File: src/rtl/dcache_bus_arbiter_pkg.sv
// Shared types and constants for the Dcache snooping bus controller.
package dcache_bus_arbiter_pkg;

  localparam int DCACHE_TAG_W        = 52;
  localparam int DCACHE_IDX_W        = 9;
  localparam int DCACHE_WORD_IN_BITS = 64;
  localparam int BUS_ADDR_W          = 64;

  // Coherence message carried between Dcache and the bus
  typedef enum logic [1:0] {
    NONE  = 2'd0,
    GET_S = 2'd1,
    GET_M = 2'd2,
    PUT_M = 2'd3
  } message_t;

  // Bus controller FSM; WB only exists in the snoop-writeback build
  typedef enum logic [2:0] {
    ST_IDLE     = 3'd0,
    ST_GRANT    = 3'd1,
    ST_SNOOP    = 3'd2,
    ST_MEM_REQ  = 3'd3,
    ST_MEM_WAIT = 3'd4,
`ifdef BUS_SNOOP_WB_EN
    ST_RSP      = 3'd5,
    ST_WB       = 3'd6
`else
    ST_RSP      = 3'd5
`endif
  } bus_state_t;

  // Memory byte address of a cache line: {tag, idx, 3'b000}
  function automatic logic [BUS_ADDR_W-1:0] line_addr(
    input logic [DCACHE_TAG_W-1:0] tag,
    input logic [DCACHE_IDX_W-1:0] idx
  );
    return {tag, idx, 3'b000};
  endfunction

endpackage

File: src/rtl/dcache_bus_arbiter_if.sv
// Bundle of requester, snoop, response and memory signals of the bus controller.
// master = the bus controller, slave = the caches/memory side.
interface dcache_bus_arbiter_if #(
  parameter int NUM_CORE  = 2,
  parameter int CORE_ID_W = (NUM_CORE > 1) ? $clog2(NUM_CORE) : 1
);
  import dcache_bus_arbiter_pkg::*;

  logic [NUM_CORE-1:0]                          Dcache2bus_req_en_i;
  logic [NUM_CORE-1:0][DCACHE_TAG_W-1:0]        Dcache2bus_req_tag_i;
  logic [NUM_CORE-1:0][DCACHE_IDX_W-1:0]        Dcache2bus_req_idx_i;
  logic [NUM_CORE-1:0][DCACHE_WORD_IN_BITS-1:0] Dcache2bus_req_data_i;
  message_t                                     Dcache2bus_req_message_i [NUM_CORE];
  logic [NUM_CORE-1:0]                          bus2Dcache_req_ack_o;

  logic [CORE_ID_W-1:0]                         bus2Dcache_req_id_o;
  logic [DCACHE_TAG_W-1:0]                      bus2Dcache_req_tag_o;
  logic [DCACHE_IDX_W-1:0]                      bus2Dcache_req_idx_o;
  message_t                                     bus2Dcache_req_message_o;

  logic [NUM_CORE-1:0]                          Dcache2bus_rsp_vld_i;
  logic [NUM_CORE-1:0][DCACHE_WORD_IN_BITS-1:0] Dcache2bus_rsp_data_i;

  logic                                         bus2Dcache_rsp_vld_o;
  logic [CORE_ID_W-1:0]                         bus2Dcache_rsp_id_o;
  logic [DCACHE_WORD_IN_BITS-1:0]               bus2Dcache_rsp_data_o;
  logic [NUM_CORE-1:0]                          Dcache2bus_rsp_ack_i;

  logic                                         bus2mem_req_en_o;
  logic                                         bus2mem_req_wr_o;
  logic [63:0]                                  bus2mem_addr_o;
  logic [63:0]                                  bus2mem_data_o;
  logic                                         mem2bus_req_ack_i;
  logic                                         mem2bus_rsp_vld_i;
  logic [63:0]                                  mem2bus_rsp_data_i;

  modport master (
    input  Dcache2bus_req_en_i, Dcache2bus_req_tag_i, Dcache2bus_req_idx_i,
           Dcache2bus_req_data_i, Dcache2bus_req_message_i,
           Dcache2bus_rsp_vld_i, Dcache2bus_rsp_data_i, Dcache2bus_rsp_ack_i,
           mem2bus_req_ack_i, mem2bus_rsp_vld_i, mem2bus_rsp_data_i,
    output bus2Dcache_req_ack_o, bus2Dcache_req_id_o, bus2Dcache_req_tag_o,
           bus2Dcache_req_idx_o, bus2Dcache_req_message_o,
           bus2Dcache_rsp_vld_o, bus2Dcache_rsp_id_o, bus2Dcache_rsp_data_o,
           bus2mem_req_en_o, bus2mem_req_wr_o, bus2mem_addr_o, bus2mem_data_o
  );

  modport slave (
    output Dcache2bus_req_en_i, Dcache2bus_req_tag_i, Dcache2bus_req_idx_i,
           Dcache2bus_req_data_i, Dcache2bus_req_message_i,
           Dcache2bus_rsp_vld_i, Dcache2bus_rsp_data_i, Dcache2bus_rsp_ack_i,
           mem2bus_req_ack_i, mem2bus_rsp_vld_i, mem2bus_rsp_data_i,
    input  bus2Dcache_req_ack_o, bus2Dcache_req_id_o, bus2Dcache_req_tag_o,
           bus2Dcache_req_idx_o, bus2Dcache_req_message_o,
           bus2Dcache_rsp_vld_o, bus2Dcache_rsp_id_o, bus2Dcache_rsp_data_o,
           bus2mem_req_en_o, bus2mem_req_wr_o, bus2mem_addr_o, bus2mem_data_o
  );

endinterface

File: src/rtl/dcache_bus_arbiter_rr_arbiter.sv
// Round-robin picker: first asserted request at or after the pointer wins.
module rr_arbiter #(
  parameter int NUM_CORE  = 2,
  parameter int CORE_ID_W = (NUM_CORE > 1) ? $clog2(NUM_CORE) : 1
) (
  input  logic [NUM_CORE-1:0]  i_req,
  input  logic [CORE_ID_W-1:0] i_ptr,
  output logic                 o_vld,
  output logic [CORE_ID_W-1:0] o_id
);

  int w_idx;

  // Scan from the farthest offset down so the nearest requester overrides
  always_comb begin
    o_vld = 1'b0;
    o_id  = '0;
    w_idx = 0;
    for (int off = NUM_CORE - 1; off >= 0; off--) begin
      w_idx = int'(i_ptr) + off;
      if (w_idx >= NUM_CORE) begin
        w_idx = w_idx - NUM_CORE;
      end else begin
        w_idx = w_idx;
      end
      if (i_req[w_idx]) begin
        o_vld = 1'b1;
        o_id  = CORE_ID_W'(w_idx);
      end else begin
        o_vld = o_vld;
      end
    end
  end

endmodule

File: src/rtl/dcache_bus_arbiter.sv
// Snooping bus controller: grants one Dcache request at a time (round-robin),
// broadcasts it for snooping, sources data from an owner cache or memory and
// holds the response until the requester acks it.
// Optional feature macro: BUS_SNOOP_WB_EN (snoop-supplied GET_S data is also
// written back to memory before the response).
module dcache_bus_arbiter #(
  parameter int NUM_CORE  = 2,
  parameter int CORE_ID_W = (NUM_CORE > 1) ? $clog2(NUM_CORE) : 1
) (
  input logic                  clk,
  input logic                  rst,
  dcache_bus_arbiter_if.master bus
);
  import dcache_bus_arbiter_pkg::*;

  bus_state_t                     r_state, w_state_nxt;
  logic [CORE_ID_W-1:0]           r_rr_ptr, r_id, w_ptr_nxt, w_gnt_id;
  logic [DCACHE_TAG_W-1:0]        r_tag;
  logic [DCACHE_IDX_W-1:0]        r_idx;
  logic [DCACHE_WORD_IN_BITS-1:0] r_data, w_snp_data;
  message_t                       r_msg;
  logic                           w_gnt_vld, w_snp_vld;
  logic                           w_lat_req, w_lat_snoop, w_lat_mem, w_ptr_adv;

  logic [NUM_CORE-1:0]            w_req_ack;
  logic [CORE_ID_W-1:0]           w_bc_id, w_rsp_id;
  logic [DCACHE_TAG_W-1:0]        w_bc_tag;
  logic [DCACHE_IDX_W-1:0]        w_bc_idx;
  message_t                       w_bc_msg;
  logic                           w_rsp_vld, w_mem_en, w_mem_wr;
  logic [DCACHE_WORD_IN_BITS-1:0] w_rsp_data;
  logic [63:0]                    w_mem_addr, w_mem_data;

  rr_arbiter #(.NUM_CORE(NUM_CORE), .CORE_ID_W(CORE_ID_W)) u_rr_arbiter (
    .i_req (bus.Dcache2bus_req_en_i),
    .i_ptr (r_rr_ptr),
    .o_vld (w_gnt_vld),
    .o_id  (w_gnt_id)
  );

  assign w_ptr_nxt = (r_id == CORE_ID_W'(NUM_CORE - 1)) ? '0 : r_id + CORE_ID_W'(1);

  // Lowest-index snooper that is not the requester supplies the data
  always_comb begin
    w_snp_vld  = 1'b0;
    w_snp_data = '0;
    for (int i = NUM_CORE - 1; i >= 0; i--) begin
      if (bus.Dcache2bus_rsp_vld_i[i] && (CORE_ID_W'(i) != r_id)) begin
        w_snp_vld  = 1'b1;
        w_snp_data = bus.Dcache2bus_rsp_data_i[i];
      end else begin
        w_snp_vld  = w_snp_vld;
      end
    end
  end

  // FSM state register
  always_ff @(posedge clk or posedge rst) begin
    if (rst) begin
      r_state <= ST_IDLE;
    end else begin
      r_state <= w_state_nxt;
    end
  end

  // Capture the granted request, advance the pointer and latch response data
  always_ff @(posedge clk or posedge rst) begin
    if (rst) begin
      r_rr_ptr <= '0;
      r_id     <= '0;
      r_tag    <= '0;
      r_idx    <= '0;
      r_data   <= '0;
      r_msg    <= NONE;
    end else begin
      if (w_lat_req) begin
        r_id   <= w_gnt_id;
        r_tag  <= bus.Dcache2bus_req_tag_i[w_gnt_id];
        r_idx  <= bus.Dcache2bus_req_idx_i[w_gnt_id];
        r_data <= bus.Dcache2bus_req_data_i[w_gnt_id];
        r_msg  <= bus.Dcache2bus_req_message_i[w_gnt_id];
      end else if (w_lat_snoop) begin
        r_data <= w_snp_data;
      end else if (w_lat_mem) begin
        r_data <= bus.mem2bus_rsp_data_i;
      end
      if (w_ptr_adv) begin
        r_rr_ptr <= w_ptr_nxt;
      end
    end
  end

  // Next-state and output decode; every output idles at zero / NONE
  always_comb begin
    w_state_nxt = r_state;
    w_lat_req   = 1'b0;
    w_lat_snoop = 1'b0;
    w_lat_mem   = 1'b0;
    w_ptr_adv   = 1'b0;
    w_req_ack   = '0;
    w_bc_id     = '0;
    w_bc_tag    = '0;
    w_bc_idx    = '0;
    w_bc_msg    = NONE;
    w_rsp_vld   = 1'b0;
    w_rsp_id    = '0;
    w_rsp_data  = '0;
    w_mem_en    = 1'b0;
    w_mem_wr    = 1'b0;
    w_mem_addr  = '0;
    w_mem_data  = '0;
    case (r_state)
      ST_IDLE: begin
        if (w_gnt_vld) begin
          w_lat_req   = 1'b1;
          w_state_nxt = ST_GRANT;
        end else begin
          w_state_nxt = ST_IDLE;
        end
      end
      ST_GRANT: begin
        w_req_ack[r_id] = 1'b1;
        w_bc_id         = r_id;
        w_bc_tag        = r_tag;
        w_bc_idx        = r_idx;
        w_bc_msg        = r_msg;
        w_ptr_adv       = 1'b1;
        if (r_msg == PUT_M) begin
          w_state_nxt = ST_MEM_REQ;
        end else begin
          w_state_nxt = ST_SNOOP;
        end
      end
      ST_SNOOP: begin
        if (w_snp_vld) begin
          w_lat_snoop = 1'b1;
`ifdef BUS_SNOOP_WB_EN
          if (r_msg == GET_S) begin
            w_state_nxt = ST_WB;
          end else begin
            w_state_nxt = ST_RSP;
          end
`else
          w_state_nxt = ST_RSP;
`endif
        end else begin
          w_state_nxt = ST_MEM_REQ;
        end
      end
      ST_MEM_REQ: begin
        w_mem_en   = 1'b1;
        w_mem_wr   = (r_msg == PUT_M);
        w_mem_addr = line_addr(r_tag, r_idx);
        if (r_msg == PUT_M) begin
          w_mem_data = r_data;
        end else begin
          w_mem_data = '0;
        end
        if (bus.mem2bus_req_ack_i) begin
          if (r_msg == PUT_M) begin
            w_state_nxt = ST_IDLE;
          end else begin
            w_state_nxt = ST_MEM_WAIT;
          end
        end else begin
          w_state_nxt = ST_MEM_REQ;
        end
      end
      ST_MEM_WAIT: begin
        if (bus.mem2bus_rsp_vld_i) begin
          w_lat_mem   = 1'b1;
          w_state_nxt = ST_RSP;
        end else begin
          w_state_nxt = ST_MEM_WAIT;
        end
      end
      ST_RSP: begin
        w_rsp_vld  = 1'b1;
        w_rsp_id   = r_id;
        w_rsp_data = r_data;
        if (bus.Dcache2bus_rsp_ack_i[r_id]) begin
          w_state_nxt = ST_IDLE;
        end else begin
          w_state_nxt = ST_RSP;
        end
      end
`ifdef BUS_SNOOP_WB_EN
      ST_WB: begin
        w_mem_en   = 1'b1;
        w_mem_wr   = 1'b1;
        w_mem_addr = line_addr(r_tag, r_idx);
        w_mem_data = r_data;
        if (bus.mem2bus_req_ack_i) begin
          w_state_nxt = ST_RSP;
        end else begin
          w_state_nxt = ST_WB;
        end
      end
`endif
      default: begin
        w_state_nxt = ST_IDLE;
      end
    endcase
  end

  assign bus.bus2Dcache_req_ack_o     = w_req_ack;
  assign bus.bus2Dcache_req_id_o      = w_bc_id;
  assign bus.bus2Dcache_req_tag_o     = w_bc_tag;
  assign bus.bus2Dcache_req_idx_o     = w_bc_idx;
  assign bus.bus2Dcache_req_message_o = w_bc_msg;
  assign bus.bus2Dcache_rsp_vld_o     = w_rsp_vld;
  assign bus.bus2Dcache_rsp_id_o      = w_rsp_id;
  assign bus.bus2Dcache_rsp_data_o    = w_rsp_data;
  assign bus.bus2mem_req_en_o         = w_mem_en;
  assign bus.bus2mem_req_wr_o         = w_mem_wr;
  assign bus.bus2mem_addr_o           = w_mem_addr;
  assign bus.bus2mem_data_o           = w_mem_data;

endmodule

File: src/flat_wrapper.sv
// flat-port wrapper written by rule: the top's interface ports become plain ports
module dcache_bus_arbiter_flat import dcache_bus_arbiter_pkg::*;
#(
  parameter int NUM_CORE  = 2,
  parameter int CORE_ID_W = (NUM_CORE > 1) ? $clog2(NUM_CORE) : 1
)
  (clk, rst, bus_Dcache2bus_req_en_i, bus_Dcache2bus_req_tag_i, bus_Dcache2bus_req_idx_i, bus_Dcache2bus_req_data_i, bus_Dcache2bus_req_message_i, bus_Dcache2bus_rsp_vld_i, bus_Dcache2bus_rsp_data_i, bus_Dcache2bus_rsp_ack_i, bus_mem2bus_req_ack_i, bus_mem2bus_rsp_vld_i, bus_mem2bus_rsp_data_i, bus_bus2Dcache_req_ack_o, bus_bus2Dcache_req_id_o, bus_bus2Dcache_req_tag_o, bus_bus2Dcache_req_idx_o, bus_bus2Dcache_req_message_o, bus_bus2Dcache_rsp_vld_o, bus_bus2Dcache_rsp_id_o, bus_bus2Dcache_rsp_data_o, bus_bus2mem_req_en_o, bus_bus2mem_req_wr_o, bus_bus2mem_addr_o, bus_bus2mem_data_o);
  dcache_bus_arbiter_if #(.NUM_CORE(NUM_CORE), .CORE_ID_W(CORE_ID_W)) bus_i ();
  input logic clk;
  input logic rst;
  input wire logic [$bits(bus_i.Dcache2bus_req_en_i)-1:0] bus_Dcache2bus_req_en_i;
  input wire logic [$bits(bus_i.Dcache2bus_req_tag_i)-1:0] bus_Dcache2bus_req_tag_i;
  input wire logic [$bits(bus_i.Dcache2bus_req_idx_i)-1:0] bus_Dcache2bus_req_idx_i;
  input wire logic [$bits(bus_i.Dcache2bus_req_data_i)-1:0] bus_Dcache2bus_req_data_i;
  input wire logic [$bits(bus_i.Dcache2bus_req_message_i)-1:0] bus_Dcache2bus_req_message_i;
  input wire logic [$bits(bus_i.Dcache2bus_rsp_vld_i)-1:0] bus_Dcache2bus_rsp_vld_i;
  input wire logic [$bits(bus_i.Dcache2bus_rsp_data_i)-1:0] bus_Dcache2bus_rsp_data_i;
  input wire logic [$bits(bus_i.Dcache2bus_rsp_ack_i)-1:0] bus_Dcache2bus_rsp_ack_i;
  input wire logic [$bits(bus_i.mem2bus_req_ack_i)-1:0] bus_mem2bus_req_ack_i;
  input wire logic [$bits(bus_i.mem2bus_rsp_vld_i)-1:0] bus_mem2bus_rsp_vld_i;
  input wire logic [$bits(bus_i.mem2bus_rsp_data_i)-1:0] bus_mem2bus_rsp_data_i;
  output wire logic [$bits(bus_i.bus2Dcache_req_ack_o)-1:0] bus_bus2Dcache_req_ack_o;
  output wire logic [$bits(bus_i.bus2Dcache_req_id_o)-1:0] bus_bus2Dcache_req_id_o;
  output wire logic [$bits(bus_i.bus2Dcache_req_tag_o)-1:0] bus_bus2Dcache_req_tag_o;
  output wire logic [$bits(bus_i.bus2Dcache_req_idx_o)-1:0] bus_bus2Dcache_req_idx_o;
  output wire logic [$bits(bus_i.bus2Dcache_req_message_o)-1:0] bus_bus2Dcache_req_message_o;
  output wire logic [$bits(bus_i.bus2Dcache_rsp_vld_o)-1:0] bus_bus2Dcache_rsp_vld_o;
  output wire logic [$bits(bus_i.bus2Dcache_rsp_id_o)-1:0] bus_bus2Dcache_rsp_id_o;
  output wire logic [$bits(bus_i.bus2Dcache_rsp_data_o)-1:0] bus_bus2Dcache_rsp_data_o;
  output wire logic [$bits(bus_i.bus2mem_req_en_o)-1:0] bus_bus2mem_req_en_o;
  output wire logic [$bits(bus_i.bus2mem_req_wr_o)-1:0] bus_bus2mem_req_wr_o;
  output wire logic [$bits(bus_i.bus2mem_addr_o)-1:0] bus_bus2mem_addr_o;
  output wire logic [$bits(bus_i.bus2mem_data_o)-1:0] bus_bus2mem_data_o;
  assign bus_i.Dcache2bus_req_en_i = bus_Dcache2bus_req_en_i;
  assign bus_i.Dcache2bus_req_tag_i = bus_Dcache2bus_req_tag_i;
  assign bus_i.Dcache2bus_req_idx_i = bus_Dcache2bus_req_idx_i;
  assign bus_i.Dcache2bus_req_data_i = bus_Dcache2bus_req_data_i;
  assign bus_i.Dcache2bus_req_message_i = {>>{bus_Dcache2bus_req_message_i}};
  assign bus_i.Dcache2bus_rsp_vld_i = bus_Dcache2bus_rsp_vld_i;
  assign bus_i.Dcache2bus_rsp_data_i = bus_Dcache2bus_rsp_data_i;
  assign bus_i.Dcache2bus_rsp_ack_i = bus_Dcache2bus_rsp_ack_i;
  assign bus_i.mem2bus_req_ack_i = bus_mem2bus_req_ack_i;
  assign bus_i.mem2bus_rsp_vld_i = bus_mem2bus_rsp_vld_i;
  assign bus_i.mem2bus_rsp_data_i = bus_mem2bus_rsp_data_i;
  assign bus_bus2Dcache_req_ack_o = bus_i.bus2Dcache_req_ack_o;
  assign bus_bus2Dcache_req_id_o = bus_i.bus2Dcache_req_id_o;
  assign bus_bus2Dcache_req_tag_o = bus_i.bus2Dcache_req_tag_o;
  assign bus_bus2Dcache_req_idx_o = bus_i.bus2Dcache_req_idx_o;
  assign bus_bus2Dcache_req_message_o = bus_i.bus2Dcache_req_message_o;
  assign bus_bus2Dcache_rsp_vld_o = bus_i.bus2Dcache_rsp_vld_o;
  assign bus_bus2Dcache_rsp_id_o = bus_i.bus2Dcache_rsp_id_o;
  assign bus_bus2Dcache_rsp_data_o = bus_i.bus2Dcache_rsp_data_o;
  assign bus_bus2mem_req_en_o = bus_i.bus2mem_req_en_o;
  assign bus_bus2mem_req_wr_o = bus_i.bus2mem_req_wr_o;
  assign bus_bus2mem_addr_o = bus_i.bus2mem_addr_o;
  assign bus_bus2mem_data_o = bus_i.bus2mem_data_o;
  dcache_bus_arbiter #(.NUM_CORE(NUM_CORE), .CORE_ID_W(CORE_ID_W)) u_core (.clk(clk), .rst(rst), .bus(bus_i));
endmodule
File: config.mk
export PLATFORM = asap7
export DESIGN_NAME = dcache_bus_arbiter_flat
export DESIGN_NICKNAME = d
export VERILOG_FILES = /design/src/rtl/dcache_bus_arbiter_pkg.sv /design/src/rtl/dcache_bus_arbiter_if.sv /design/src/rtl/dcache_bus_arbiter_rr_arbiter.sv /design/src/rtl/dcache_bus_arbiter.sv /design/src/flat_wrapper.sv
export SDC_FILE = /design/constraint.sdc
export NUM_CORES = 1
export LEC_CHECK = 0
export ABC_AREA = 1
export BUFFER_PORTS_ARGS = -buffer_cell BUFx2_ASAP7_75t_R
export CORE_AREA = 1 1 23.5 23.7
export CORNER = TC
export DETAILED_ROUTE_END_ITERATION = 10
export DIE_AREA = 0 0 24.5 24.7
export GPL_TIMING_DRIVEN = 0
export PLACE_DENSITY_LB_ADDON = 0.08
export SYNTH_ARGS = -nofsm -noshare
export SYNTH_HDL_FRONTEND = slang
export SYNTH_HIERARCHICAL = 1
export SYNTH_MINIMUM_KEEP_SIZE = 0
export SYNTH_SLANG_ARGS = --single-unit
File: constraint.sdc
# times in ps, capacitances in fF
create_clock -name clk -period 580 [get_ports clk]
set_input_delay 87 -clock clk [delete_from_list [all_inputs] [get_ports clk]]
set_output_delay 87 -clock clk [all_outputs]
set_load 3 [all_outputs]
==> results of run 1 <==
final cells by class:
| type | instances | area (sq um) |
|---|---|---|
| Buffer | 133 | 10.42 |
| Clock buffer | 23 | 6.415 |
| Clock inverter | 7 | 0.5395 |
| Fill cell | 2951 | 258.1 |
| Inverter | 142 | 6.357 |
| Multi-Input combinational cell | 1118 | 107.9 |
| Sequential cell | 132 | 50.04 |
| Tap cell | 166 | 4.841 |
| Tie cell | 135 | 5.905 |
| Timing Repair Buffer | 716 | 52.93 |
layout by cell type, fill, tap and decap left out, drive strengths merged:
master     instances
NOR2             172
TIELO              3
AO21             200
OA211              1
BUF              872
OR2                1
AND2             375
TIEHI            132
AOI21            117
INV              149
AND3              68
OAI21             87
NAND3              1
NAND2             31
DFFASRHQN        132
AOI22             64
AO221              1
metal layers:
| metal | up-vias | wire, microns | GRT usage, % |
|---|---|---|---|
| M5 | 2 | 541 | 6.451 |
| M4 | 413 | 922 | 6.820 |
| M3 | 1364 | 3118 | 26.14 |
| M2 | 9168 | 2578 | 29.55 |
| M1 | 6519 | - | - |
| M6 | 2 | 0 | 0 |
| M7 | - | 0 | 0 |
worst max-delay path: cells and delay by family (launching register included):
family | cells | cell delay, ps
DFF | 1 | 75
buffers and inverters | 4 | 149
and+or+nand+nor | 2 | 72
worst max-delay path by stage:
stage,startpoint,to,slack [ps],cells after the start
after floorplan,rst,u_core/r_data[0],137,1
after global placement,rst,u_core/r_tag[50],-5,2
after detailed placement,u_core/r_state[0],bus_bus2Dcache_rsp_data_o[56],192,6
after CTS,u_core/r_state[0],bus_bus2Dcache_rsp_data_o[56],103,6
after global routing,u_core/r_state[0],bus_bus2Dcache_rsp_data_o[56],92,6
final,u_core/r_state[0],bus_bus2Dcache_rsp_data_o[56],111,6
through the flow:
stage / setup TNS, ps / std cells / util (%) / hold WS [ps]
CTS: 0 / 2572 / 48.73 / 23.66
finish: 0 / 2572 / 48.73 / 22.39
floorplan: 0 / 1660 / - / 68.43
global placement: -101.8 / 2540 / 47.17 / 70.67
detailed placement: 0 / 2542 / 47.35 / 72.83
global route: 0 / 2572 / 48.73 / 18.42
sequential cells by signal, summed over array words and instances, names as in the netlist:
name and flops:
u_core/r_idx 9, u_core/r_rr_ptr 1, u_core/r_data 64, u_core/r_msg 2, u_core/r_id 1, u_core/r_state 3
u_core/r_tag 52
power by group through the flow:
stage | clock network (mW) | logic [mW] | registers [mW]
after floorplan | 0 | 1.23 | 0.541
final | 0.364 | 1.59 | 0.542
after detailed placement | 0 | 1.59 | 0.547
after global placement | 0 | 1.58 | 0.548
after CTS | 0.368 | 1.60 | 0.542
after global routing | 0.377 | 1.68 | 0.549
kinds of logic after synthesis:
family | synth area share, %
other | 0.05006
flip-flops | 28.63
AO/OA/AOI/OAI | 29.12
AND/OR/NAND/NOR | 32.62
buffers and inverters | 9.578
==> metrics.yaml, run 1 <==
worst_setup_path:
  reg2reg_depth: 10
  cp_common_cell: "BUFx2"
  cp-start-kind: "flip-flop"
  cp_cell_sequence: "INVx1 > AND3x1 > BUFx2 > BUFx2 > AND2x2 > BUFx2"
  cp.required_ps: 493
  reg2reg_to: "u_core/r_data[6]"
  cp_max_fo: 10
  cp-end-kind: "output pin"
  worst-setup-path-type: "flip-flop to output pin"
  cp.arrival_ps: 382
  r2r-start: "u_core/r_state[1]"
  cp_slowest_cell: "DFFASRHQNx1"
  r2r_slack_ps: 207
  critPathMaxStageDelay_ps: 75
power:
  combinationalPowerShare_pct: 63.7
  vdd_drop_max_v: 0.002898
  total_power_mw: 2.498
  p_int_mw: 1.329
  power.switching_mw: 1.169
  p_leak_nw: 211.4
  power_frac_seq_pct: 21.7
  sw_frac_of_total_pct: 46.81
  clockPowerShare_pct: 14.6
  powerDensity_nw_per_um2: 10180
global_routing:
  grt_max_degree: 50
  grtUsageTotal_pct: 13.95
  grt_pass1_vias: 16430
  grt_pass1_wl_microns: 10140
  grt_overflow: 0
synth:
  synth_top_cell_by_area: "DFFASRHQNx1"
  synth_area_sq_um: 174.8
  synth.most_common_cell: "AND2x2"
  synth_area_leaders: "DFFASRHQNx1, AND2x2, AO21x1"
  synthArstFlopShare_pct: 100.0
  ys_ff_latch: 132
  synth.cells.most_frequent: "AND2x2, AO21x1, NOR2x1"
  avgSynthCellArea_sq_um: 0.1144
  ys_warn_count: 34
  ys.flop_type: "DFFASRHQNx1"
  synth.distinct_cells: 23
  synth_top_area_share_pct: 28.63
  syn_inst: 1527
  yosysSeqAreaShare_pct: 28.63
detailed_routing:
  drt_iter0_drc: 255
  drc: 0
  vias: 17470
  avgViaCountPerCell: 6.792
  routed_wirelength_microns: 7162
  avgRoutedWirePerCell_microns: 2.785
  antenna_left: 0
  drtPass1Iterations: 4
floorplanning:
  num_io_pins: 718
  initial_core_util_pct: 34.71
  dieArea_sq_um: 605.2
  rows: 83
  fp.dieH_microns: 24.70
  fp.dieW_microns: 24.50
  core_sq_um: 503.4
timing:
  rsz0062_at_grt: "false"
  hold_violations: 0
  relSlewSlack_pct: 59.42
  final.period_utilization_pct: 80.86
  fmax_mhz: 2132
  skew_ps: 5.980
  min_period_ps: 469.0
  setup-violations-final: 0
  tightest_slew_ps: 129.9
  worst_slack_ps: 111.0
  drv_slew: 0
place:
  port_buffers: 714
  gp_congestion: 0.6143
  dpl_cell_area_sq_um: 238.4
  dpl_worst_slack_ps: 191.8
  hpwl_microns: 6029
finish:
  diodes: 0
  drive_above_1_share_pct: 52.54
  area_growth_pct: 40.39
  nets: 2851
  design_area_sq_um: 245.3
clock_tree:
  htree_levels: 4
  ctsHoldBuffers: 0
  clk_latency_ps: 79
  clock-sinks: 132
  cts_tree: "done"
  postCtsSetupBuffers: 0
  clock-root-buffer: "BUFx8"
  clock_path_buffers: 2
  cts_buffers: 17
  path_clk_slew_ps: 12
  cts_resized: 0
min_path:
  min_path_type: "input port to async pin"
job:
  cap_violations: 0
outcome:
  outcome: "finished clean"
Power figures use the tool's default switching activity.
==> run 2, diff against run 1 <==
==> constraint.sdc (replaced) <==
# times in ps, capacitances in fF
create_clock -name clk -period 434 [get_ports clk]
set_input_delay 65.1 -clock clk [delete_from_list [all_inputs] [get_ports clk]]
set_output_delay 65.1 -clock clk [all_outputs]
set_load 3 [all_outputs]
==> run 2 against run 1 <==
Against the previous run: critical path depth unchanged; via count fell by 0.29%; sequential share of layout area about the same; power is 34% higher; clock skew fell by 0.41 ps; critical path type unchanged; largest power group unchanged.
==> metrics.yaml, run 2 (synthesis results as in run 1) <==
place:
  port_buffers: 714  # unchanged
  hpwl_microns: 6029  # unchanged
  gp_congestion: 0.6143  # unchanged
clock_tree:
  clock-sinks: 132  # unchanged
  htree_levels: 4  # unchanged
  clock-root-buffer: "BUFx8"
  cts_tree: "done"
  cts_buffers: 17  # unchanged
  clk_latency_ps: 79  # about the same
  path_clk_slew_ps: 12  # about the same
  clock_path_buffers: 2  # unchanged
finish:
  drive_above_1_share_pct: 52.62  # +0.081 points
  final_common_cell: "BUFx2"
  layout_common_cells: "BUFx2, AND2x2, AO21x1"
  largest_register_ff_count: 64  # unchanged
  nets: 2853  # +0.070%
  fill_cells: 2956  # +0.17%
  area_growth_pct: 40.57
  ff_latch_area_sq_um: 50.04  # unchanged
  largest-register: "u_core/r_data"
  diodes: 0  # unchanged
  multi_input_area_sq_um: 107.9  # unchanged
  top_regs: "u_core/r_data (64), u_core/r_tag (52), u_core/r_idx (9)"
  finalCoreUtilization_pct: 48.80  # +0.064 points
detailed_routing:
  avgRoutedWirePerCell_microns: 2.779  # -0.20%
  drc: 0  # unchanged
  drt_iter0_drc: 280  # +9.8%
  routed_wirelength_microns: 7153  # -0.13%
  antenna_left: 0  # unchanged
  vias: 17420  # -0.29%
  avgViaCountPerCell: 6.767  # -0.36%
  drtPass1Iterations: 4  # unchanged
timing:
  setup_tns_ps: 0  # unchanged
  rsz0062_at_grt: "false"
  setup-violations-final: 0  # unchanged
  skew_ps: 5.574  # -0.4056 ps
  min_period_ps: 416.9
  hold_slack_ps: 19.94  # -2.442 ps
  tightest_slew_ps: 131.3  # +1.477 ps
  relSlewSlack_pct: 58.96  # -0.46 points
  hold_violations: 0  # unchanged
  final.period_utilization_pct: 96.06
  drv_slew: 0  # unchanged
  fmax_mhz: 2399
global_routing:
  grtUsageTotal_pct: 13.95  # about the same
  grt_overflow: 0  # unchanged
  grt_pass1_wl_microns: 10140  # about the same
  grt_pass1_vias: 16430  # unchanged
  grt_max_degree: 50  # unchanged
worst_setup_path:
  r2r-start: "u_core/r_state[1]"
  worst-setup-path-type: "flip-flop to output pin"
  reg2reg_depth: 10  # unchanged
  cp.arrival_ps: 352  # -30 ps
  critPathMaxStageDelay_ps: 73  # about the same
  cp_common_cell: "BUFx2"
  r2r_slack_ps: 70  # -137 ps
  cp_slowest_cell: "DFFASRHQNx1"
  cp-end-kind: "output pin"
  cp_max_fo: 10  # unchanged
  cp_cell_sequence: "INVx2 > AND3x1 > BUFx2 > BUFx2 > AND2x2 > BUFx2"
  cp.required_ps: 369  # -124 ps
  cp-start-kind: "flip-flop"
  reg2reg_to: "u_core/r_data[22]"
floorplanning:
  rows: 83  # unchanged
  fp.dieH_microns: 24.70  # unchanged
  num_io_pins: 718  # unchanged
  dieArea_sq_um: 605.2  # unchanged
  fp.dieW_microns: 24.50  # unchanged
  core_sq_um: 503.4  # unchanged
  initial_core_util_pct: 34.71  # unchanged
job:
  cap_violations: 0  # unchanged
power:
  powerDensity_nw_per_um2: 13610  # +34%
  p_leak_nw: 212.1  # +0.33%
  total_power_mw: 3.343  # +34%
  vdd_drop_max_v: 0.003871  # +34%
min_path:
  min_path_type: "input port to async pin"
outcome:
  outcome: "finished clean"
[run 2: cell types whose count changed in the layout (fill, tap and decap cells not counted)]
| cell | previous run | this run |
|---|---|---|
| BUFx4f | 1 | 2 |
| BUFx3 | 7 | 15 |
| INVx1 | 137 | 136 |
| INVx2 | 1 | 2 |
| BUFx2 | 831 | 824 |
[run 2: how the worst max path moves through the flow]
stage / startpoint / to / slack, ps / depth (start not counted)
after floorplan: rst / u_core/r_data[0] / 13 / 1
after detailed placement: u_core/r_state[1] / u_core/r_data[6] / 61 / 10
after global routing: u_core/r_state[1] / bus_bus2mem_addr_o[45] / 3 / 6
after global placement: rst / u_core/r_tag[50] / -129 / 2
after CTS: u_core/r_state[0] / bus_bus2Dcache_rsp_data_o[49] / 0.01 / 6
final: u_core/r_state[1] / bus_bus2mem_addr_o[44] / 17 / 6
[run 2: per-layer routing]
| layer | track usage (%) | wire, microns |
|---|---|---|
| M2 | 29.56 | 2559 |
| M3 | 26.14 | 3117 |
| M4 | 6.820 | 932 |
| M5 | 6.451 | 542 |
| M6 | 0 | 0 |
| M7 | 0 | 0 |
[run 2: timing repair]
item / CTS / global route
hold endpoints to repair: 0 / 1
hold buffers: 0 / 1
gates resized for setup: 7 / 3
setup buffers: 0 / 1
setup endpoints to repair: 106 / 119
[run 2: final cells by class]
type,count,area share (%)
buffer,133,4.303
multi-input combinational,1118,43.92
tap,166,1.970
clock buffer,23,2.611
timing repair buffer,718,21.61
sequential,132,20.37
clock inverter,7,0.2196
tie,135,2.404
inverter,142,2.594
[run 2: critical path, delay by kind of cell, from the launching register on]
kind | cells | cell delay [ps]
AND/OR/NAND/NOR | 2 | 68
flip-flops | 1 | 73
buffers and inverters | 4 | 128
[run 2: metrics by stage]
stage,instance area [sq um],std cells,setup slack [ps]
2_1_floorplan,180.6,1660,13.08
3_3_place_gp,237.5,2540,-128.8
3_5_place_dp,238.4,2542,61.07
4_1_cts,245.4,2572,0.01410
5_1_grt,245.7,2574,2.505
6_report,245.7,2574,17.10
[run 2: power by group]
group	switching [mW]	leakage, nW	total (mW)	internal (mW)
combinational	1.30	178	2.13	0.831
sequential	0.0892	23.2	0.723	0.634
clock	0.171	10.6	0.486	0.315
total	1.56	212	3.34	1.78
==> run 3, diff against run 2 <==
--- a/config.mk
+++ b/config.mk
@@ -7,10 +7,12 @@
 export LEC_CHECK = 0
 export ABC_AREA = 1
 export BUFFER_PORTS_ARGS = -buffer_cell BUFx2_ASAP7_75t_R
-export CORE_AREA = 1 1 23.5 23.7
+export CORE_ASPECT_RATIO = 0.7
+export CORE_MARGIN = 1
+export CORE_UTILIZATION = 35
 export CORNER = TC
 export DETAILED_ROUTE_END_ITERATION = 10
-export DIE_AREA = 0 0 24.5 24.7
+export GPL_ROUTABILITY_DRIVEN = 0
 export GPL_TIMING_DRIVEN = 0
 export PLACE_DENSITY_LB_ADDON = 0.08
 export SYNTH_ARGS = -nofsm -noshare
==> run 3 against run 2 <==
Against the previous run: clock skew rose by 0.71 ps; critical path depth unchanged; final cell count increased by 0.19%; maximum frequency fell by 0.42%; flip-flop and latch count unchanged; critical endpoint is now bus_bus2mem_data_o[62]; largest power group unchanged.
==> metrics.yaml, run 3 (synthesis results as in run 1) <==
outcome:
  outcome: "finished clean"
detailed_routing:
  drt_iter0_drc: 243  # -13%
  routed_wirelength_microns: 7288  # +1.9%
  vias: 17930  # +2.9%
  avgRoutedWirePerCell_microns: 2.826  # +1.7%
  wl_m4_microns: 922  # -1.1%
  drt-m2-wl_microns: 2680  # +4.7%
  route.m3.wl_microns: 2956  # -5.2%
  drtPass1Iterations: 4  # unchanged
  antenna_left: 0  # unchanged
  avgViaCountPerCell: 6.951  # +2.7%
  drc: 0  # unchanged
power:
  powerDensity_nw_per_um2: 13600  # about the same
  p_leak_nw: 211.8  # -0.12%
  clockPowerShare_pct: 14.4  # -0.2 points
  combinationalPowerShare_pct: 64.0  # +0.2 points
  power_frac_seq_pct: 21.7  # about the same
  sw_frac_of_total_pct: 47.60  # +0.87 points
  vdd_drop_max_v: 0.004261  # +10%
  p_int_mw: 1.751  # -1.7%
  power.switching_mw: 1.591  # +1.8%
clock_tree:
  clk_latency_ps: 80  # about the same
  clock-sinks: 132  # unchanged
  cts_buffers: 17  # unchanged
  htree_levels: 4  # unchanged
  cts_tree: "done"
  clock-root-buffer: "BUFx8"
  path_clk_slew_ps: 14  # +2 ps
  clock_path_buffers: 2  # unchanged
timing:
  rsz0062_at_grt: "false"
  final.period_utilization_pct: 96.46  # +0.40 points
  tightest_slew_ps: 158.9  # +27.55 ps
  hold_violations: 0  # unchanged
  min_period_ps: 418.6  # +1.749 ps
  setup-violations-final: 0  # unchanged
  skew_ps: 6.279  # +0.7056 ps
  hold_slack_ps: 13.72  # -6.225 ps
  setup_tns_ps: 0  # unchanged
  relSlewSlack_pct: 50.35  # -8.6 points
  drv_slew: 0  # unchanged
  fmax_mhz: 2389  # -0.42%
worst_setup_path:
  cp-end-kind: "output pin"
  cp.required_ps: 369  # about the same
  cp.depth: 6  # unchanged
  cp.arrival_ps: 354  # +2 ps
  cpLargestDelayFamily: "buffers and inverters"
  cp_slowest_cell: "DFFASRHQNx1"
  cp_cell_sequence: "INVx1 > AND3x2 > BUFx4f > BUFx3 > AND3x1 > BUFx2"
  cp-start-kind: "flip-flop"
  reg2reg_depth: 10  # unchanged
  crit_buf_inv: 4  # unchanged
  worst-setup-path-type: "flip-flop to output pin"
  critPathMaxStageDelay_ps: 75  # +2 ps
  cp_max_fo: 10  # unchanged
  r2r_slack_ps: 66  # -4 ps
finish:
  layout_common_cells: "BUFx2, AND2x2, AO21x1"
  largest_register_ff_count: 64  # unchanged
  largest-register: "u_core/r_data"
  nets: 2852  # -0.035%
  area_growth_pct: 40.66  # about the same
  finalCoreUtilization_pct: 50.19  # +1.4 points
  fill_cells: 2951  # -0.17%
  drive_above_1_share_pct: 52.70  # +0.083 points
  top_regs: "u_core/r_data (64), u_core/r_tag (52), u_core/r_idx (9)"
  diodes: 0  # unchanged
  final_common_cell: "BUFx2"
  final_cells: 2579  # +0.19%
job:
  cap_violations: 0  # unchanged
floorplanning:
  fp.dieW_microns: 28.71  # +17%
  rows: 68  # -18%
  initial_core_util_pct: 35.68  # +0.97 points
  fp.dieH_microns: 20.70  # -16%
  core_sq_um: 489.8  # -2.7%
  dieArea_sq_um: 594.1  # -1.8%
  num_io_pins: 718  # unchanged
global_routing:
  grt_pass1_vias: 16490  # +0.32%
  grtUsageTotal_pct: 14.29  # +0.34 points
  grt_max_degree: 47  # -6.0%
  grt_pass1_wl_microns: 10240  # +1.0%
  grt_overflow: 0  # unchanged
place:
  place_inst: 2547  # +0.20%
  hpwl_microns: 6156  # +2.1%
  port_buffers: 714  # unchanged
min_path:
  min_path_type: "input port to async pin"
## run 3: cell count changes in the layout (fill, tap and decap cells not counted), sizes merged
cell / previous run / this run
BUF: 874 / 868
INV: 149 / 154
CKINVDC: 0 / 1
## run 3: area by class of cell
type | count | area, sq um | area share [%]
tie | 135 | 5.905 | 2.402
sequential | 132 | 50.04 | 20.36
timing repair buffer | 717 | 53.00 | 21.56
multi-input combinational | 1118 | 107.9 | 43.91
buffer | 133 | 10.63 | 4.324
inverter | 142 | 6.371 | 2.592
clock buffer | 18 | 5.511 | 2.242
clock inverter | 13 | 1.443 | 0.5872
tap | 171 | 4.986 | 2.029
## run 3: final timing paths
kind,startpoint,endpoint
max reg2reg,u_core/r_state[1],u_core/r_data[63]
min,rst,u_core/r_tag[16]
max in group asynchronous,rst,u_core/r_data[9]
min in group clk,bus_Dcache2bus_req_tag_i[46],u_core/r_tag[46]
min reg2reg,u_core/r_rr_ptr,u_core/r_rr_ptr
max,u_core/r_state[0],bus_bus2mem_data_o[62]
## run 3: timing repair
| action | CTS | global route |
|---|---|---|
| hold buffers | 1 | 0 |
| endpoints found under the setup margin | 139 | 78 |
| resized for setup | 10 | 5 |
| gates cloned | 0 | 0 |
| setup buffers | 0 | 0 |
| hold endpoints to repair | 2 | 0 |
## run 3: power groups by stage
stage	clock (mW)	sequential (mW)	combinational (mW)
after detailed placement	0	0.731	2.13
after global placement	0	0.734	2.11
after global routing	0.497	0.733	2.24
after floorplan	0	0.723	1.65
final	0.480	0.724	2.14
after CTS	0.485	0.725	2.14
## run 3: through the flow
| stage | area [sq um] | setup WS [ps] | total power, mW |
|---|---|---|---|
| 3_5_place_dp | 238.5 | 57.27 | 2.862 |
| 5_1_grt | 245.8 | 1.463 | 3.470 |
| 3_3_place_gp | 237.6 | -145.3 | 2.846 |
| 6_report | 245.8 | 15.35 | 3.342 |
| 2_1_floorplan | 180.6 | 13.08 | 2.371 |
| 4_1_cts | 245.7 | 0.6194 | 3.349 |
## run 3: metal layers
| metal | share of wire, % | up-vias | track usage, % |
|---|---|---|---|
| M1 | - | 6522 | - |
| M5 | 10 | 4 | 8.263 |
| M2 | 37 | 9364 | 31.44 |
| M6 | 0 | 0 | 0 |
| M3 | 41 | 1470 | 24.55 |
| M4 | 13 | 567 | 6.901 |
| M7 | 0 | - | 0 |
## run 3: worst register-to-register path: cells and delay by family, from the launching register on
family / cells / stage delay [ps]
buf+inv: 5 / 139
simple gates: 4 / 125
flops: 1 / 73
compound gates: 1 / 9
